[config.mk]
export PLATFORM = ihp-sg13g2
export DESIGN_NAME = as2650_mem_arbiter_flat
export DESIGN_NICKNAME = d
export VERILOG_FILES = /design/src/rtl/as2650_mem_arbiter_if.sv /design/src/rtl/as2650_mem_arbiter.sv /design/src/flat_wrapper.sv
export SDC_FILE = /design/constraint.sdc
export NUM_CORES = 1
export LEC_CHECK = 0
export ABC_AREA = 1
export BUFFER_PORTS_ARGS = -buffer_cell sg13g2_buf_2
export CORE_MARGIN = 24
export CORE_UTILIZATION = 46
export CTS_CLUSTER_DIAMETER = 150
export DETAILED_ROUTE_END_ITERATION = 10
export PLACE_DENSITY = 0.95
export SLEW_MARGIN = 25
export SYNTH_ARGS = -nofsm -noshare
export SYNTH_HDL_FRONTEND = slang
export SYNTH_SLANG_ARGS = --single-unit
[constraint.sdc]
create_clock -name wb_clk_i -period 2.9 [get_ports wb_clk_i]
set_clock_uncertainty 0.15 [all_clocks]
set_input_delay 0.29 -clock wb_clk_i [delete_from_list [all_inputs] [get_ports wb_clk_i]]
set_output_delay 0.29 -clock wb_clk_i [all_outputs]
set_load 0.01 [all_outputs]
[src/rtl/as2650_mem_arbiter_if.sv]
// Bus bundle for the 2650 memory arbiter: CPU side, Wishbone slave side and
// the external asynchronous SRAM pins.
//
// Handshake: a CPU request is cpu_req held high until the one-cycle cpu_ack
// pulse; a Wishbone request is wbs_cyc_i & wbs_stb_i held high until the
// one-cycle wbs_ack_o pulse. Read data is valid only in the ack cycle, and an
// ack arriving after a request was withdrawn is ignored by the requester.
interface as2650_mem_arbiter_if #(
   parameter int ADDR_W = 15
);
   logic              cpu_req;
   logic              cpu_we;
   logic [ADDR_W-1:0] cpu_addr;
   logic [7:0]        cpu_wdata;
   logic [7:0]        cpu_rdata;
   logic              cpu_ack;

   logic              wbs_cyc_i;
   logic              wbs_stb_i;
   logic              wbs_we_i;
   logic [31:0]       wbs_adr_i;
   logic [31:0]       wbs_dat_i;
   logic [31:0]       wbs_dat_o;
   logic              wbs_ack_o;

   logic [ADDR_W-1:0] mem_addr;
   logic [7:0]        mem_dout;
   logic [7:0]        mem_din;
   logic              mem_dout_en;
   logic              mem_oe_n;
   logic              mem_we_n;

   // Arbiter side
   modport slave (
      input  cpu_req, cpu_we, cpu_addr, cpu_wdata,
      input  wbs_cyc_i, wbs_stb_i, wbs_we_i, wbs_adr_i, wbs_dat_i,
      input  mem_din,
      output cpu_rdata, cpu_ack, wbs_dat_o, wbs_ack_o,
      output mem_addr, mem_dout, mem_dout_en, mem_oe_n, mem_we_n
   );

   // Requester / memory side
   modport master (
      output cpu_req, cpu_we, cpu_addr, cpu_wdata,
      output wbs_cyc_i, wbs_stb_i, wbs_we_i, wbs_adr_i, wbs_dat_i,
      output mem_din,
      input  cpu_rdata, cpu_ack, wbs_dat_o, wbs_ack_o,
      input  mem_addr, mem_dout, mem_dout_en, mem_oe_n, mem_we_n
   );
endinterface

[src/rtl/as2650_mem_arbiter.sv]
// Shares one external byte-wide SRAM between the 2650 CPU and a Wishbone
// slave port. Each access is IDLE (grant) -> ACCESS (WAIT_STATES+1 cycles)
// -> DONE (ack pulse). Contested grants alternate, CPU first after reset.
module as2650_mem_arbiter #(
   parameter int WAIT_STATES = 2,
   parameter int ADDR_W      = 15
) (
   input  logic                 wb_clk_i,
   input  logic                 wb_rst_i,
   as2650_mem_arbiter_if.slave  bus,
   output logic [1:0]           dbg_state_o
);
   typedef enum logic [1:0] {
      ST_IDLE   = 2'd0,
      ST_ACCESS = 2'd1,
      ST_DONE   = 2'd2
   } state_t;

   localparam logic [3:0] WAIT_INIT = 4'(WAIT_STATES);

   state_t            state_q, state_d;
   logic [3:0]        cnt_q, cnt_d;
   logic [ADDR_W-1:0] addr_q, addr_d;
   logic              we_q, we_d;
   logic [7:0]        wdata_q, wdata_d;
   logic [7:0]        rdata_q, rdata_d;
   logic              owner_wb_q, owner_wb_d;
   logic              last_wb_q, last_wb_d;
   logic              wb_valid;
   logic              grant_wb;
   logic              unused_bits;

   assign wb_valid = bus.wbs_cyc_i & bus.wbs_stb_i;

   // Upper address and data bits of the Wishbone port have no meaning here.
   assign unused_bits = ^{bus.wbs_adr_i[31:ADDR_W], bus.wbs_dat_i[31:8]};

   // Arbitration, access register loading and next-state selection
   always_comb begin
      state_d    = state_q;
      cnt_d      = cnt_q;
      addr_d     = addr_q;
      we_d       = we_q;
      wdata_d    = wdata_q;
      rdata_d    = rdata_q;
      owner_wb_d = owner_wb_q;
      last_wb_d  = last_wb_q;
      grant_wb   = 1'b0;
      case (state_q)
         ST_IDLE: begin
            if (bus.cpu_req || wb_valid) begin
               // WB wins when alone, or when contested and the CPU won last time
               grant_wb   = wb_valid && (!bus.cpu_req || !last_wb_q);
               if (bus.cpu_req && wb_valid) begin
                  last_wb_d = grant_wb;
               end
               owner_wb_d = grant_wb;
               addr_d     = grant_wb ? bus.wbs_adr_i[ADDR_W-1:0] : bus.cpu_addr;
               we_d       = grant_wb ? bus.wbs_we_i : bus.cpu_we;
               wdata_d    = grant_wb ? bus.wbs_dat_i[7:0] : bus.cpu_wdata;
               cnt_d      = WAIT_INIT;
               state_d    = ST_ACCESS;
            end
         end
         ST_ACCESS: begin
            if (cnt_q == 4'd0) begin
               // Last access cycle: read data is sampled here, then ack
               if (!we_q) begin
                  rdata_d = bus.mem_din;
               end
               state_d = ST_DONE;
            end else begin
               cnt_d = cnt_q - 4'd1;
            end
         end
         ST_DONE: begin
            state_d = ST_IDLE;
         end
         default: begin
            state_d = ST_IDLE;
         end
      endcase
   end

   // State and access registers; reset aborts any access in flight
   always_ff @(posedge wb_clk_i) begin
      if (wb_rst_i) begin
         state_q    <= ST_IDLE;
         cnt_q      <= 4'd0;
         addr_q     <= '0;
         we_q       <= 1'b0;
         wdata_q    <= 8'h00;
         rdata_q    <= 8'h00;
         owner_wb_q <= 1'b0;
         last_wb_q  <= 1'b1;
      end else begin
         state_q    <= state_d;
         cnt_q      <= cnt_d;
         addr_q     <= addr_d;
         we_q       <= we_d;
         wdata_q    <= wdata_d;
         rdata_q    <= rdata_d;
         owner_wb_q <= owner_wb_d;
         last_wb_q  <= last_wb_d;
      end
   end

   // Memory strobes and acks decoded from state; the final write cycle holds data with WE released
   always_comb begin
      bus.mem_oe_n    = 1'b1;
      bus.mem_we_n    = 1'b1;
      bus.mem_dout_en = 1'b0;
      bus.cpu_ack     = 1'b0;
      bus.wbs_ack_o   = 1'b0;
      bus.wbs_dat_o   = 32'h0;
      if (state_q == ST_ACCESS) begin
         if (we_q) begin
            bus.mem_dout_en = 1'b1;
            bus.mem_we_n    = (cnt_q == 4'd0);
         end else begin
            bus.mem_oe_n = 1'b0;
         end
      end
      if (state_q == ST_DONE) begin
         if (owner_wb_q) begin
            bus.wbs_ack_o = 1'b1;
            bus.wbs_dat_o = {24'h0, rdata_q};
         end else begin
            bus.cpu_ack = 1'b1;
         end
      end
   end

   assign bus.mem_addr  = addr_q;
   assign bus.mem_dout  = wdata_q;
   assign bus.cpu_rdata = rdata_q;
   assign dbg_state_o   = state_q;

endmodule
[src/flat_wrapper.sv]
// flat-port wrapper written by rule: the top's interface ports become plain ports
module as2650_mem_arbiter_flat 
#(
   parameter int WAIT_STATES = 2,
   parameter int ADDR_W      = 15
)
  (wb_clk_i, wb_rst_i, dbg_state_o, bus_cpu_req, bus_cpu_we, bus_cpu_addr, bus_cpu_wdata, bus_wbs_cyc_i, bus_wbs_stb_i, bus_wbs_we_i, bus_wbs_adr_i, bus_wbs_dat_i, bus_mem_din, bus_cpu_rdata, bus_cpu_ack, bus_wbs_dat_o, bus_wbs_ack_o, bus_mem_addr, bus_mem_dout, bus_mem_dout_en, bus_mem_oe_n, bus_mem_we_n);
  as2650_mem_arbiter_if #(.ADDR_W(ADDR_W)) bus_i ();
  input  logic wb_clk_i;
  input  logic wb_rst_i;
  output logic [1:0] dbg_state_o;
  input wire logic [$bits(bus_i.cpu_req)-1:0] bus_cpu_req;
  input wire logic [$bits(bus_i.cpu_we)-1:0] bus_cpu_we;
  input wire logic [$bits(bus_i.cpu_addr)-1:0] bus_cpu_addr;
  input wire logic [$bits(bus_i.cpu_wdata)-1:0] bus_cpu_wdata;
  input wire logic [$bits(bus_i.wbs_cyc_i)-1:0] bus_wbs_cyc_i;
  input wire logic [$bits(bus_i.wbs_stb_i)-1:0] bus_wbs_stb_i;
  input wire logic [$bits(bus_i.wbs_we_i)-1:0] bus_wbs_we_i;
  input wire logic [$bits(bus_i.wbs_adr_i)-1:0] bus_wbs_adr_i;
  input wire logic [$bits(bus_i.wbs_dat_i)-1:0] bus_wbs_dat_i;
  input wire logic [$bits(bus_i.mem_din)-1:0] bus_mem_din;
  output wire logic [$bits(bus_i.cpu_rdata)-1:0] bus_cpu_rdata;
  output wire logic [$bits(bus_i.cpu_ack)-1:0] bus_cpu_ack;
  output wire logic [$bits(bus_i.wbs_dat_o)-1:0] bus_wbs_dat_o;
  output wire logic [$bits(bus_i.wbs_ack_o)-1:0] bus_wbs_ack_o;
  output wire logic [$bits(bus_i.mem_addr)-1:0] bus_mem_addr;
  output wire logic [$bits(bus_i.mem_dout)-1:0] bus_mem_dout;
  output wire logic [$bits(bus_i.mem_dout_en)-1:0] bus_mem_dout_en;
  output wire logic [$bits(bus_i.mem_oe_n)-1:0] bus_mem_oe_n;
  output wire logic [$bits(bus_i.mem_we_n)-1:0] bus_mem_we_n;
  assign bus_i.cpu_req = bus_cpu_req;
  assign bus_i.cpu_we = bus_cpu_we;
  assign bus_i.cpu_addr = bus_cpu_addr;
  assign bus_i.cpu_wdata = bus_cpu_wdata;
  assign bus_i.wbs_cyc_i = bus_wbs_cyc_i;
  assign bus_i.wbs_stb_i = bus_wbs_stb_i;
  assign bus_i.wbs_we_i = bus_wbs_we_i;
  assign bus_i.wbs_adr_i = bus_wbs_adr_i;
  assign bus_i.wbs_dat_i = bus_wbs_dat_i;
  assign bus_i.mem_din = bus_mem_din;
  assign bus_cpu_rdata = bus_i.cpu_rdata;
  assign bus_cpu_ack = bus_i.cpu_ack;
  assign bus_wbs_dat_o = bus_i.wbs_dat_o;
  assign bus_wbs_ack_o = bus_i.wbs_ack_o;
  assign bus_mem_addr = bus_i.mem_addr;
  assign bus_mem_dout = bus_i.mem_dout;
  assign bus_mem_dout_en = bus_i.mem_dout_en;
  assign bus_mem_oe_n = bus_i.mem_oe_n;
  assign bus_mem_we_n = bus_i.mem_we_n;
  as2650_mem_arbiter #(.WAIT_STATES(WAIT_STATES), .ADDR_W(ADDR_W)) u_core (.wb_clk_i(wb_clk_i), .wb_rst_i(wb_rst_i), .bus(bus_i), .dbg_state_o(dbg_state_o));
endmodule
[ihp-sg13g2_excerpts/config.mk]
# Some lines of ihp-sg13g2/config.mk
# A value set with ?= is a default, which the design's own settings replace.
export DONT_USE_CELLS += \
sg13g2_lgcp_1 \
sg13g2_sighold \
sg13g2_slgcp_1 \
sg13g2_dfrbp_2
export CORE_MARGIN ?= 17.5
export PLACE_DENSITY ?= 0.65
export MIN_ROUTING_LAYER    ?= Metal2
export MAX_ROUTING_LAYER    ?= Metal5
[ihp-sg13g2_excerpts/tech.lef]
# Some lines of ihp-sg13g2/lef/sg13g2_tech.lef
LAYER Metal2
  TYPE ROUTING ;
  DIRECTION VERTICAL ;
  PITCH 0.48 ;
  WIDTH 0.20 ;
END Metal2
LAYER Metal3
  TYPE ROUTING ;
  DIRECTION HORIZONTAL ;
  PITCH 0.42 ;
  WIDTH 0.20 ;
END Metal3
LAYER Metal4
  TYPE ROUTING ;
  DIRECTION VERTICAL ;
  PITCH 0.48 ;
  WIDTH 0.20 ;
END Metal4
LAYER Metal5
  TYPE ROUTING ;
  DIRECTION HORIZONTAL ;
  PITCH 0.42 ;
  WIDTH 0.20 ;
END Metal5
# Some lines of ihp-sg13g2/lef/sg13g2_stdcell.lef
SITE CoreSite
  CLASS CORE ;
  SIZE 0.48 BY 3.78 ;
END CoreSite
[ihp-sg13g2_excerpts/setRC.tcl]
# Some lines of ihp-sg13g2/setRC.tcl
# kohm/um and pF/um, for estimates until the routed wires are extracted.
set_layer_rc -layer Metal2 -resistance 2.53519E-03 -capacitance 1.69121E-04
set_layer_rc -layer Metal3 -resistance 1.54329E-03 -capacitance 1.82832E-04
set_layer_rc -layer Metal4 -resistance 6.31424E-04 -capacitance 1.66454E-04
set_layer_rc -layer Metal5 -resistance 6.84051E-04 -capacitance 8.57431E-05
set_wire_rc -signal -resistance 2.07259E-03 -capacitance 1.73072E-04
set_wire_rc -clock -resistance 2.48603E-03 -capacitance 1.44812E-04
[ihp-sg13g2_excerpts/cells.lib]
/* Excerpt of the cell library that the flow read, with its values unchanged. It holds, for a
   selection of cell families, the type with the most total area after synthesis of run 1. Some
   cells of the worst setup path after layout of run 1 are included. Some of that path's arcs have
   their delay table, with only the index points near the path's slews and loads. Of an arc's
   conditions, only those that set its delay on the path are kept. The other tables are samples, cut
   to their first index points. Everything else is left out. */
/* ihp-sg13g2/lib/sg13g2_stdcell_typ_1p20V_25C.lib */
library (sg13g2_stdcell_typ_1p20V_25C) {
  delay_model : table_lookup;
  capacitive_load_unit (1,pf);
  leakage_power_unit : "1pW";
  time_unit : "1ns";
  voltage_unit : "1V";
  nom_temperature : 25;
  nom_voltage : 1.2;
  operating_conditions (sg13g2_stdcell_typ_1p20V_25C) {
    process : 1;
    temperature : 25;
    voltage : 1.2;
  }
  power_lut_template (POWER_7x7ds1) {
    variable_1 : input_transition_time;
    variable_2 : total_output_net_capacitance;
  }
  lu_table_template (TIMING_DELAY_7x7ds1) {
    variable_1 : input_net_transition;
    variable_2 : total_output_net_capacitance;
  }
  power_lut_template (passive_POWER_7x1ds1) {
    variable_1 : input_transition_time;
  }
  cell (sg13g2_a21oi_1) {
    area : 9.072;
    cell_leakage_power : 114.477;
    pin (Y) {
      direction : "output";
      function : "!((A1*A2)+B1)";
      max_capacitance : 0.3;
      timing () {
        related_pin : "B1";
        timing_sense : negative_unate;
        timing_type : combinational;
        when : "(A1 * !A2)";
        cell_rise (TIMING_DELAY_7x7ds1) {
          index_1 ("0.0186, 0.0966, 0.174");
          index_2 ("0.001, 0.0234, 0.039");
          values ( \
            "0.0442518, 0.177882, 0.26846", \
            "0.0714742, 0.213119, 0.303945", \
            "0.0880628, 0.246723, 0.338496" \
          );
        }
      }
      internal_power () {
        related_pin : "B1";
        rise_power (POWER_7x7ds1) {
          index_1 ("0.0186, 0.0966, 0.174");
          index_2 ("0.001, 0.0234");
          values ( \
            "0.00220478, 0.00264468", \
            "0.00214634, 0.00240001", \
            "0.00229774, 0.00232475" \
          );
        }
      }
    }
    pin (A1) {
      direction : "input";
      capacitance : 0.00301392;
    }
    pin (A2) {
      direction : "input";
      capacitance : 0.00304949;
    }
    pin (B1) {
      direction : "input";
      capacitance : 0.00287829;
    }
  }
  cell (sg13g2_buf_1) {
    area : 7.2576;
    cell_leakage_power : 110.317;
    pin (X) {
      direction : "output";
      function : "A";
      max_capacitance : 0.3;
      timing () {
        related_pin : "A";
        timing_sense : positive_unate;
        timing_type : combinational;
        cell_rise (TIMING_DELAY_7x7ds1) {
          index_1 ("0.0186, 0.0966, 0.174, 0.3294");
          index_2 ("0.0234, 0.039, 0.0648, 0.108");
          values ( \
            "0.115315, 0.158891, 0.230819, 0.350969", \
            "0.149228, 0.192875, 0.26469, 0.385024", \
            "0.170779, 0.214343, 0.286279, 0.406452", \
            "0.202704, 0.246186, 0.317797, 0.437829" \
          );
        }
      }
    }
    pin (A) {
      direction : "input";
      capacitance : 0.00226339;
    }
  }
  cell (sg13g2_dfrbpq_1) {
    area : 48.9888;
    cell_leakage_power : 510.516;
    pin (Q) {
      direction : "output";
      function : "IQ";
      max_capacitance : 0.3;
      timing () {
        related_pin : "CLK";
        timing_sense : non_unate;
        timing_type : rising_edge;
        cell_fall (TIMING_DELAY_7x7ds1) {
          index_1 ("0.0186, 0.0966, 0.174");
          index_2 ("0.0234, 0.039, 0.0648");
          values ( \
            "0.209118, 0.243731, 0.300859", \
            "0.246853, 0.281603, 0.338701", \
            "0.272107, 0.306819, 0.363899" \
          );
        }
      }
    }
    pin (CLK) {
      direction : "input";
      capacitance : 0.00276968;
      internal_power () {
        rise_power (passive_POWER_7x1ds1) {
          index_1 ("0.0186, 0.0966, 0.174");
          values ( \
            "0.0110468, 0.0106605, 0.0106869" \
          );
        }
      }
    }
    pin (D) {
      direction : "input";
      capacitance : 0.00141962;
    }
    pin (RESET_B) {
      direction : "input";
      capacitance : 0.00508666;
    }
    ff (IQ,IQN) {
      clear : "RESET_B'";
      clocked_on : "CLK";
      next_state : "D";
    }
  }
  cell (sg13g2_inv_2) {
    area : 7.2576;
    pin (Y) {
      direction : "output";
      function : "!(A)";
      max_capacitance : 0.6;
      timing () {
        related_pin : "A";
        timing_sense : negative_unate;
        timing_type : combinational;
        cell_rise (TIMING_DELAY_7x7ds1) {
          index_1 ("0.174, 0.3294, 0.6408");
          index_2 ("0.001, 0.0468, 0.078");
          values ( \
            "0.0413265, 0.160105, 0.210484", \
            "0.0504743, 0.212087, 0.275556", \
            "0.0607632, 0.287058, 0.372857" \
          );
        }
      }
    }
    pin (A) {
      direction : "input";
      capacitance : 0.00567488;
    }
  }
  cell (sg13g2_nand2_1) {
    area : 7.2576;
    cell_leakage_power : 81.2456;
    pin (Y) {
      direction : "output";
      function : "!(A*B)";
      max_capacitance : 0.3;
    }
    pin (A) {
      direction : "input";
      capacitance : 0.00288593;
    }
    pin (B) {
      direction : "input";
      capacitance : 0.00297812;
    }
  }
  cell (sg13g2_nor2_1) {
    area : 7.2576;
    pin (Y) {
      direction : "output";
      function : "!(A+B)";
      max_capacitance : 0.3;
      timing () {
        related_pin : "A";
        timing_sense : negative_unate;
        timing_type : combinational;
        cell_rise (TIMING_DELAY_7x7ds1) {
          index_1 ("0.0186, 0.0966, 0.174");
          index_2 ("0.001, 0.0234, 0.039");
          values ( \
            "0.0419479, 0.172917, 0.262696", \
            "0.0656106, 0.20404, 0.294121", \
            "0.078468, 0.231196, 0.322426" \
          );
        }
      }
    }
    pin (A) {
      direction : "input";
      capacitance : 0.00304068;
    }
    pin (B) {
      direction : "input";
      capacitance : 0.00291906;
    }
  }
  cell (sg13g2_o21ai_1) {
    area : 9.072;
    cell_leakage_power : 126.64;
    pin (Y) {
      direction : "output";
      function : "!((A1+A2)*B1)";
      max_capacitance : 0.3;
    }
    pin (A1) {
      direction : "input";
      capacitance : 0.00337155;
    }
    pin (A2) {
      direction : "input";
      capacitance : 0.0033406;
    }
    pin (B1) {
      direction : "input";
      capacitance : 0.00320963;
    }
  }
}
# == Use of the excerpt's cells after synthesis of run 1 ==
# synth_cell_usage
cell_type,count,total_area_um2
dfrbpq_1,40,1959.6
a21oi_1,54,489.9
nand2_1,35,254.0
o21ai_1,26,235.9
buf_1,31,225.0
nor2_1,11,79.8
inv_2,3,21.8
other types (14),62,547.9
all cells,262,3813.9

# == Cell delays on the worst setup path of the routed design of run 1 ==
# Extracted parasitics: loads include the wires, and delays are computed at the effective capacitance, not at the whole load.
# layout_launch
kind,register -> register
launch_clock_arrival_ns,0.2210
# layout_arcs
cell_type,pins,edge_in_out,input_wire_delay_ns,in_slew_ns,output_load_pF,cell_delay_ns,out_arrival_ns
dfrbpq_1,CLK->Q,rise->fall,0.0000,0.0404,0.0253,0.2237,0.4447
nor2_1,A->Y,fall->rise,0.0003,0.0834,0.0079,0.1039,0.5489
nand2_1,B->Y,rise->fall,0.0000,0.0891,0.0330,0.2008,0.7497
inv_2,A->Y,fall->rise,0.0005,0.1939,0.0241,0.1049,0.8552
buf_1,A->X,rise->rise,0.0001,0.0871,0.0394,0.1893,1.0446
buf_1,A->X,rise->rise,0.0007,0.1656,0.0453,0.2289,1.2742
o21ai_1,A2->Y,rise->fall,0.0011,0.1897,0.0046,0.0967,1.3720
a21oi_1,B1->Y,fall->rise,0.0001,0.0564,0.0044,0.0786,1.4507
# layout_path_end
t_arrival_ns,1.4507
t_required_ns,2.8458
setup_slack_ns,1.3951

==> qor.yml, run 1 <==
status: "finished clean"
cts.path.max_buffers: 2
rsz0062_at_grt: "false"
cpMostUsedCell: "buf_1"
syn-cell-area_um2: 3810
slowest_stage: "buf_1"
dpl.hpwl_um: 9100
drv_fanout: 0
grt_pass1_vias: 2168
setup_tns_ns: 0
fmax_mhz: 664
netlist_instances: 262
dieArea_um2: 19300
synth.avg_cell_area_um2: 14.6
rrSetupSlack_ns: 1.40
final_antenna_net_count: 0
port_buffers: 106
dpl_cell_area_um2: 5080
nWellTaps: 0
clk_pin_slew_worst_paths_ns: 0.04
fp.dieH_um: 139
via_per_inst: 5.01
grt_max_degree: 9
post-cts-setup-buffers: 0
gp_congestion: 0.603
postCtsHoldBufs: 0
synth_compound_area_frac: 0.190
synth-warning-count: 1
root_buffer: "buf_4"
core-area_um2: 7890
period_minus_slack_ns: 1.50
synth_comb_area_leader: "simple AND/OR/NAND/NOR gates"
row_count: 23
ys_ff_latch: 40
area_delta_synth_final_pct: 36.7
worstMarginPinSlew_ns: 0.218
final_cells: 421
initial_utilization: 0.484
cp.arrival_ns: 1.45
path_buf_inv: 3
cap_violations: 0
drt_iter0_markers: 156
synth-simple-area-share: 0.193
place_inst: 412
nets: 525
ys_seq_area_frac: 0.514
ys_types: 21
crit_fanout: 8
crit_chain: "nor2_1 > nand2_1 > inv_2 > buf_1 > buf_1 > o21ai_1 > a21oi_1"
first_pass_iters: 4
final-hold-violation-count: 0
htree_num_levels: 3
clk_latency_ns: 0.22
fin_hold_ws_ns: 0.0869
wire_per_inst_um: 25.4
leakage_nw: 194
ir_worst_vdd_mv: 1.95
setup_viol: 0
cp-start-kind: "register"
critPathTopFamily: "buffers and inverters"
crit_required_ns: 2.85
synth_xor_area_frac: 0.00381
grt.overflow.total: 0
finalInstanceArea_um2: 5210
num_vias: 2110
routed_wl_um: 10700
finalCritPeriodShare: 0.519
ctsResizeCount: 0
io_pins: 172
hp-class: "input pin to register"
drive_gt1_frac: 0.297
relSlewSlack: 0.913
grt_pass1_wl_um: 15500
path_class: "register to register"
track_usage: 0.0744
drc: 0
cpPeakStageDelay_ns: 0.23
power_density_nw_per_um2: 262
total_power_mw: 1.37
synthMuxAreaShare: 0
clock_sinks: 40
antenna_found_initial: 0
end_kind: "register"
diodes: 0
cts_buffers: 9
drv_slew: 0
tritoncts: "done"
die_width_um: 139
## worst paths after layout
check                                                     startpoint                                   end  depth (start not counted)
worst max-delay path              u_core.dbg_state_o[1]$_SDFFE_PP0P_   u_core.bus.mem_addr[0]$_SDFFE_PP0P_                          7
worst min-delay path                                bus_wbs_dat_i[4]   u_core.bus.mem_dout[4]$_SDFFE_PP0P_                          3
worst max register to register    u_core.dbg_state_o[1]$_SDFFE_PP0P_   u_core.bus.mem_addr[0]$_SDFFE_PP0P_                          7
worst min register to register  u_core.bus.cpu_rdata[2]$_SDFFE_PP0P_  u_core.bus.cpu_rdata[2]$_SDFFE_PP0P_                          2
## worst reg2reg max path: stages (launching register included)
cell      delay [ns]
dfrbpq_1        0.22
nor2_1          0.10
nand2_1         0.20
inv_2           0.11
buf_1           0.19
buf_1           0.23
o21ai_1         0.10
a21oi_1         0.08
## synth_stat cells
library cell | instances | area, µm²
xnor2_1 | 1 | 14.5
nor2b_1 | 9 | 81.6
nand2b_1 | 1 | 9.07
inv_1 | 10 | 54.4
nor2_1 | 11 | 79.8
and2_1 | 1 | 9.07
nor3_2 | 1 | 16.3
nand3_1 | 5 | 45.4
tiehi | 1 | 7.26
inv_2 | 3 | 21.8
nand4_1 | 1 | 10.9
o21ai_1 | 26 | 236
nand2_2 | 3 | 32.7
buf_1 | 31 | 225
tielo | 1 | 7.26
buf_2 | 7 | 63.5
nor2_2 | 3 | 32.7
nand2_1 | 35 | 254
a21oi_1 | 54 | 490
dfrbpq_1 | 40 | 1960
nor3_1 | 18 | 163
## kinds of logic after synthesis
family / after synthesis
other: 2
XOR/XNOR: 1
flip-flops: 40
buffers and inverters: 51
AND/OR/NAND/NOR: 88
AO/OA/AOI/OAI: 80
## cell usage in the layout (no fill, tap or decap)
cell      synthesis  routed
tiehi             1      40
o21ai_1          26      26
nand2_1          35      35
nor2b_1           9       9
buf_4             0       9
nor2_2            3       3
nor2_1           11      11
nor3_2            1       1
nor3_1           18      18
tielo             1      24
and2_1            1       1
nand2b_1          1       1
inv_2             3       3
buf_2             7     106
nand4_1           1       1
buf_1            31      20
nand2_2           3       3
xnor2_1           1       1
nand3_1           5       5
dfrbpq_1         40      40
inv_1            10      10
a21oi_1          54      54
## flip-flops by register name, indices dropped and copies added, names as in the netlist
register / cells
u_core.owner_wb_q: 1
u_core.we_q: 1
u_core.bus.mem_addr: 15
u_core.bus.cpu_rdata: 8
u_core.bus.mem_dout: 8
u_core.dbg_state_o: 2
u_core.last_wb_q: 1
u_core.cnt_q: 4
## power by group
| group | switching (mW) | internal, mW | total [mW] |
|---|---|---|---|
| Sequential | 0.0288 | 0.838 | 0.867 |
| Combinational | 0.159 | 0.109 | 0.268 |
| Clock | 0.117 | 0.114 | 0.231 |
## per-layer routing
layer	vias up	track usage	wire [µm]
Metal5	-	0	0
Metal2	922	0.186	5630
Metal1	1142	-	-
Metal3	46	0.119	4920
Metal4	0	0	168
## layout make-up
type	count	area [µm²]
clock buffer	9	131
fill	420	2670
inverter	13	76.2
multi-input combinational	169	1480
sequential	40	1960
tie	64	464
timing repair buffer	126	1110
## metrics by stage
stage / worst slack [ns] / util
3_5_place_dp: 1.27 / 0.644
5_1_grt: 1.24 / 0.661
2_1_floorplan: 1.82 / -
6_report: 1.40 / 0.661
4_1_cts: 1.38 / 0.661
3_3_place_gp: 1.29 / 0.644
No activity file was read; power rests on OpenSTA's default activity.
==> run 2, diff against run 1 <==
--- a/config.mk
+++ b/config.mk
@@ -8,10 +8,10 @@
 export ABC_AREA = 1
 export BUFFER_PORTS_ARGS = -buffer_cell sg13g2_buf_2
 export CORE_MARGIN = 24
-export CORE_UTILIZATION = 46
+export CORE_UTILIZATION = 43
 export CTS_CLUSTER_DIAMETER = 150
 export DETAILED_ROUTE_END_ITERATION = 10
-export PLACE_DENSITY = 0.95
+export PLACE_DENSITY = 0.92
 export SLEW_MARGIN = 25
 export SYNTH_ARGS = -nofsm -noshare
 export SYNTH_HDL_FRONTEND = slang
==> constraint.sdc (replaced) <==
create_clock -name wb_clk_i -period 1.5 [get_ports wb_clk_i]
set_clock_uncertainty 0.15 [all_clocks]
set_input_delay 0.15 -clock wb_clk_i [delete_from_list [all_inputs] [get_ports wb_clk_i]]
set_output_delay 0.15 -clock wb_clk_i [all_outputs]
set_load 0.01 [all_outputs]
==> qor.yml, run 2 (same netlist as run 1, synthesis figures left out) <==
cp.arrival_ns: 1.38
fill_cells: 402
multi_input_comb_area_um2: 1480
rrSetupSlack_ns: 0.08
crit_path_end: "u_core.bus.mem_addr[6]$_SDFFE_PP0P_"
fmax_mhz: 702
slowest_stage: "dlygate4sd3_1"
final_cell_mix: "buf_2 (110), a21oi_1 (54), dlygate4sd3_1 (49), dfrbpq_1 (40), tiehi (40)"
cpPeakStageDelay_ns: 0.37
gp_congestion: 0.577
relSlewSlack: 0.928
r2r_end: "u_core.bus.mem_addr[6]$_SDFFE_PP0P_"
path_depth: 7
row_count: 24
dpl.hpwl_um: 9270
drv_slew: 0
grt_pass1_wl_um: 18200
core-area_um2: 8530
clock_sinks: 40
dieArea_um2: 20200
path_buf_inv: 3
cap_violations: 0
first_pass_iters: 4
setup_tns_ns: 0
drv_fanout: 0
cp-startpoint: "u_core.dbg_state_o[1]$_SDFFE_PP0P_"
leakage_nw: 200
dpl_cell_area_um2: 5100
track_usage: 0.0841
wire_per_inst_um: 26.6
nWellTaps: 0
end_kind: "register"
drive_gt1_frac: 0.278
crit_required_ns: 1.46
via_per_inst: 5.29
crit_chain: "nor2_2 > nand2_1 > inv_2 > buf_1 > o21ai_1 > a21oi_1 > dlygate4sd3_1"
cp-start-kind: "register"
drt_iter0_markers: 222
hp-class: "input pin to register"
initial_utilization: 0.447
setup_viol: 0
critPathTopFamily: "buffers and inverters"
tritoncts: "done"
antenna_found_initial: 0
final-hold-violation-count: 0
largest_reg_flops: 15
crit_fanout: 7
clk_latency_ns: 0.22
final_antenna_net_count: 0
area_delta_synth_final_pct: 59.1
status: "finished clean"
worstMarginPinSlew_ns: 0.179
total_power_mw: 2.77
grt_pass1_vias: 2549
path_class: "register to register"
ir_worst_vdd_mv: 8.00
grt.overflow.total: 0
rsz0062_at_grt: "false"
grt_max_degree: 9
routed_wl_um: 12600
die_width_um: 142
root_buffer: "buf_4"
hold_depth: 3
port_buffers: 106
worst_r2r_path_depth: 7
area.sequential_um2: 1960
power_density_nw_per_um2: 456
finalCritPeriodShare: 0.949
cts_buffers: 9
diodes: 0
htree_num_levels: 3
r2r_start: "u_core.dbg_state_o[1]$_SDFFE_PP0P_"
fp.dieH_um: 142
finalInstanceArea_um2: 6070
final_common_cell: "buf_2"
clk_pin_slew_worst_paths_ns: 0.04
num_vias: 2514
drc: 0
nets: 579
cts.path.max_buffers: 2
period_minus_slack_ns: 1.42
io_pins: 172
-- run 2: worst register-to-register path, stage by stage, from the launching register on --
cell and delay [ns]:
dfrbpq_1 0.23, nor2_2 0.10, nand2_1 0.10, inv_2 0.09, buf_1 0.13, o21ai_1 0.07
a21oi_1 0.06, dlygate4sd3_1 0.37
-- run 2: area by class of cell --
type,instances,share of cell area
clock buffer,9,0.0215
tie,64,0.0765
multi-input combinational,169,0.244
inverter,13,0.0129
sequential,40,0.323
timing repair buffer,180,0.323
-- run 2: where the power goes --
part           internal [mW]  switching, mW
sequential              1.62         0.0593
combinational          0.299          0.335
clock                  0.220          0.233
total                   2.14          0.627
-- run 2: routing by layer --
| metal | track usage | wire length [µm] | vias to the layer above | share of wire |
|---|---|---|---|---|
| Metal4 | 0.00789 | 749 | 0 | 0.059 |
| Metal5 | 0 | 0 | - | 0 |
| Metal2 | 0.219 | 6680 | 1148 | 0.53 |
| Metal1 | - | - | 1248 | - |
| Metal3 | 0.122 | 5220 | 118 | 0.41 |
-- run 2: worst min path at each step --
stage,endpoint,start,slack (ns)
after global routing,u_core.bus.mem_addr[3]$_SDFFE_PP0P_,bus_cpu_addr[3],0.01
final,u_core.bus.cpu_rdata[7]$_SDFFE_PP0P_,bus_mem_din[7],0.01
after floorplan,u_core.bus.cpu_rdata[7]$_SDFFE_PP0P_,wb_rst_i,0.06
after CTS,u_core.bus.mem_addr[3]$_SDFFE_PP0P_,bus_cpu_addr[3],0.003
after detailed placement,u_core.bus.cpu_rdata[3]$_SDFFE_PP0P_,u_core.bus.cpu_rdata[3]$_SDFFE_PP0P_,0.16
after global placement,u_core.bus.cpu_rdata[2]$_SDFFE_PP0P_,u_core.bus.cpu_rdata[2]$_SDFFE_PP0P_,0.15
-- run 2: per-stage QoR --
step	hold WS [ns]	utilization	setup slack [ns]	std cells
6_report	0.0109	0.711	0.0765	475
3_3_place_gp	0.154	0.598	0.229	415
4_1_cts	0.00319	0.707	0.0182	473
5_1_grt	0.0103	0.711	0.0161	475
2_1_floorplan	0.0563	-	0.445	324
3_5_place_dp	0.159	0.598	0.202	415
-- run 2: timing repair --
item | CTS | global route
gates resized for setup | 0 | 6
hold buffers | 49 | 0
setup endpoints to repair | 0 | 3
setup buffers | 0 | 2
endpoints found under the hold margin | 29 | 0
==> run 3, diff against run 2 <==
--- a/config.mk
+++ b/config.mk
@@ -12,6 +12,7 @@
 export CTS_CLUSTER_DIAMETER = 150
 export DETAILED_ROUTE_END_ITERATION = 10
 export PLACE_DENSITY = 0.92
+export RECOVER_POWER = 50
 export SLEW_MARGIN = 25
 export SYNTH_ARGS = -nofsm -noshare
 export SYNTH_HDL_FRONTEND = slang
==> qor.yml, run 3 (same netlist as run 1, synthesis figures left out) <==
diodes: 0
r2r_end: "u_core.bus.mem_addr[6]$_SDFFE_PP0P_"
fp.dieH_um: 142
clk_pin_slew_worst_paths_ns: 0.04
num_vias: 2508
gp_congestion: 0.577
clock_sinks: 40
finalCritPeriodShare: 0.966
seq_power_share: 0.613
path_buf_inv: 5
die_width_um: 142
setup_viol: 0
via_per_inst: 5.28
total_power_mw: 2.74
leakage_nw: 198
wl_metal4_um: 893
cp.arrival_ns: 1.41
final_common_cell: "buf_2"
grt_pass1_wl_um: 18200
crit_required_ns: 1.46
tritoncts: "done"
final_antenna_net_count: 0
hp-class: "input pin to register"
drc: 0
dieArea_um2: 20200
crit_fanout: 8
p_sw_uw: 622
nWellTaps: 0
root_buffer: "buf_4"
rsz0062_at_grt: "false"
pwr-share-comb: 0.222
grt_pass1_vias: 2549
swShare: 0.227
io_pins: 172
antenna_found_initial: 0
clk_latency_ns: 0.22
cp-start-kind: "input pin"
power_density_nw_per_um2: 456
worstMarginPinSlew_ns: 0.296
drive_gt1_frac: 0.200
cap_violations: 0
grt.overflow.total: 0
period_minus_slack_ns: 1.45
initial_utilization: 0.447
grt_max_degree: 9
hold_depth: 3
fmax_mhz: 690
wl_metal3_um: 5250
end_kind: "register"
hold_path_end: "u_core.bus.cpu_rdata[7]$_SDFFE_PP0P_"
final-hold-violation-count: 0
status: "finished clean"
wire_per_inst_um: 26.6
drv_fanout: 0
first_pass_iters: 4
clockPowerShare: 0.165
htree_num_levels: 3
ir_worst_vdd_mv: 8.04
final_cell_mix: "buf_2 (74), buf_1 (56), a21oi_1 (54), dlygate4sd3_1 (49)"
nets: 579
track_usage: 0.0841
min_from: "bus_mem_din[7]"
cts.path.max_buffers: 2
drv_slew: 0
largest_reg_flops: 15
worst_r2r_path_depth: 7
wl_metal2_um: 6490
dpl.hpwl_um: 9270
cpMostUsedCell: "dlygate4sd3_1"
routed_wl_um: 12600
cts_buffers: 9
area_delta_synth_final_pct: 57.3
r2r_start: "u_core.dbg_state_o[1]$_SDFFE_PP0P_"
path_class: "input pin to register"
critPathTopFamily: "buffers and inverters"
row_count: 24
setup_tns_ns: 0
drt_iter0_markers: 248
crit_chain: "dlygate4sd3_1 > buf_1 > inv_2 > buf_2 > o21ai_1 > a21oi_1 > dlygate4sd3_1"
slowest_stage: "dlygate4sd3_1"
port_buffers: 106
core-area_um2: 8530
rrSetupSlack_ns: 0.08
internal_power_mw: 2.11
relSlewSlack: 0.882
cpPeakStageDelay_ns: 0.37
## run 3: timing repair
action                                  CTS  global route
endpoints found under the setup margin    0             3
hold endpoints to repair                 29             0
resized for setup                         0             6
setup buffers                             0             2
hold buffers                             49             0
## run 3: layout make-up
class / instances / area, µm²
inverters: 13 / 78.0
fillers: 427 / 2530
multi-input cells: 169 / 1480
flip-flops and latches: 40 / 1960
repair buffers: 180 / 1890
clock buffers: 9 / 131
tie cells: 64 / 464
## run 3: worst max-delay path by stage
stage,from,end,slack [ns],depth (start not counted)
2_1_floorplan,u_core.dbg_state_o[0]$_SDFFE_PP0P_,u_core.bus.cpu_rdata[0]$_SDFFE_PP0P_,0.45,6
3_3_place_gp,bus_wbs_stb_i,u_core.cnt_q[2]$_SDFFE_PP0P_,0.23,10
3_5_place_dp,bus_wbs_stb_i,u_core.cnt_q[2]$_SDFFE_PP0P_,0.20,10
4_1_cts,wb_rst_i,u_core.bus.mem_addr[6]$_SDFFE_PP0P_,0.02,7
5_1_grt,u_core.last_wb_q$_SDFFE_PP1P_,u_core.bus.mem_dout[0]$_SDFFE_PP0P_,0.02,7
6_report,wb_rst_i,u_core.bus.mem_addr[6]$_SDFFE_PP0P_,0.05,7
## run 3: stage by stage
step / std cells / hold WS (ns) / worst slack [ns] / util / area [µm²]
finish: 475 / 0.00872 / 0.0514 / 0.703 / 6000
global placement: 415 / 0.154 / 0.229 / 0.598 / 5100
global route: 475 / 0.0103 / 0.0159 / 0.703 / 6000
floorplan: 324 / 0.0563 / 0.445 / - / 4260
CTS: 473 / 0.00319 / 0.0182 / 0.707 / 6030
detailed placement: 415 / 0.159 / 0.202 / 0.598 / 5100
## run 3: per-layer routing
layer   global-route usage  part of all wire  up-vias
Metal1                   -                 -     1247
Metal2               0.219              0.51     1148
Metal3               0.122              0.42      113
Metal4             0.00789             0.071        0
Metal5                   0                 0        -
## run 3: worst min-delay path, stage by stage
cell    delay [ns]
buf_2         0.05
nor3_1        0.04
nor3_2        0.07
## run 3: power by group through the flow
stage	registers [mW]	clock network (mW)	logic (mW)
after global routing	1.69	0.503	0.672
after global placement	1.69	0	0.497
after CTS	1.68	0.461	0.599
final	1.68	0.452	0.608
after detailed placement	1.69	0	0.512
after floorplan	1.70	0	0.276
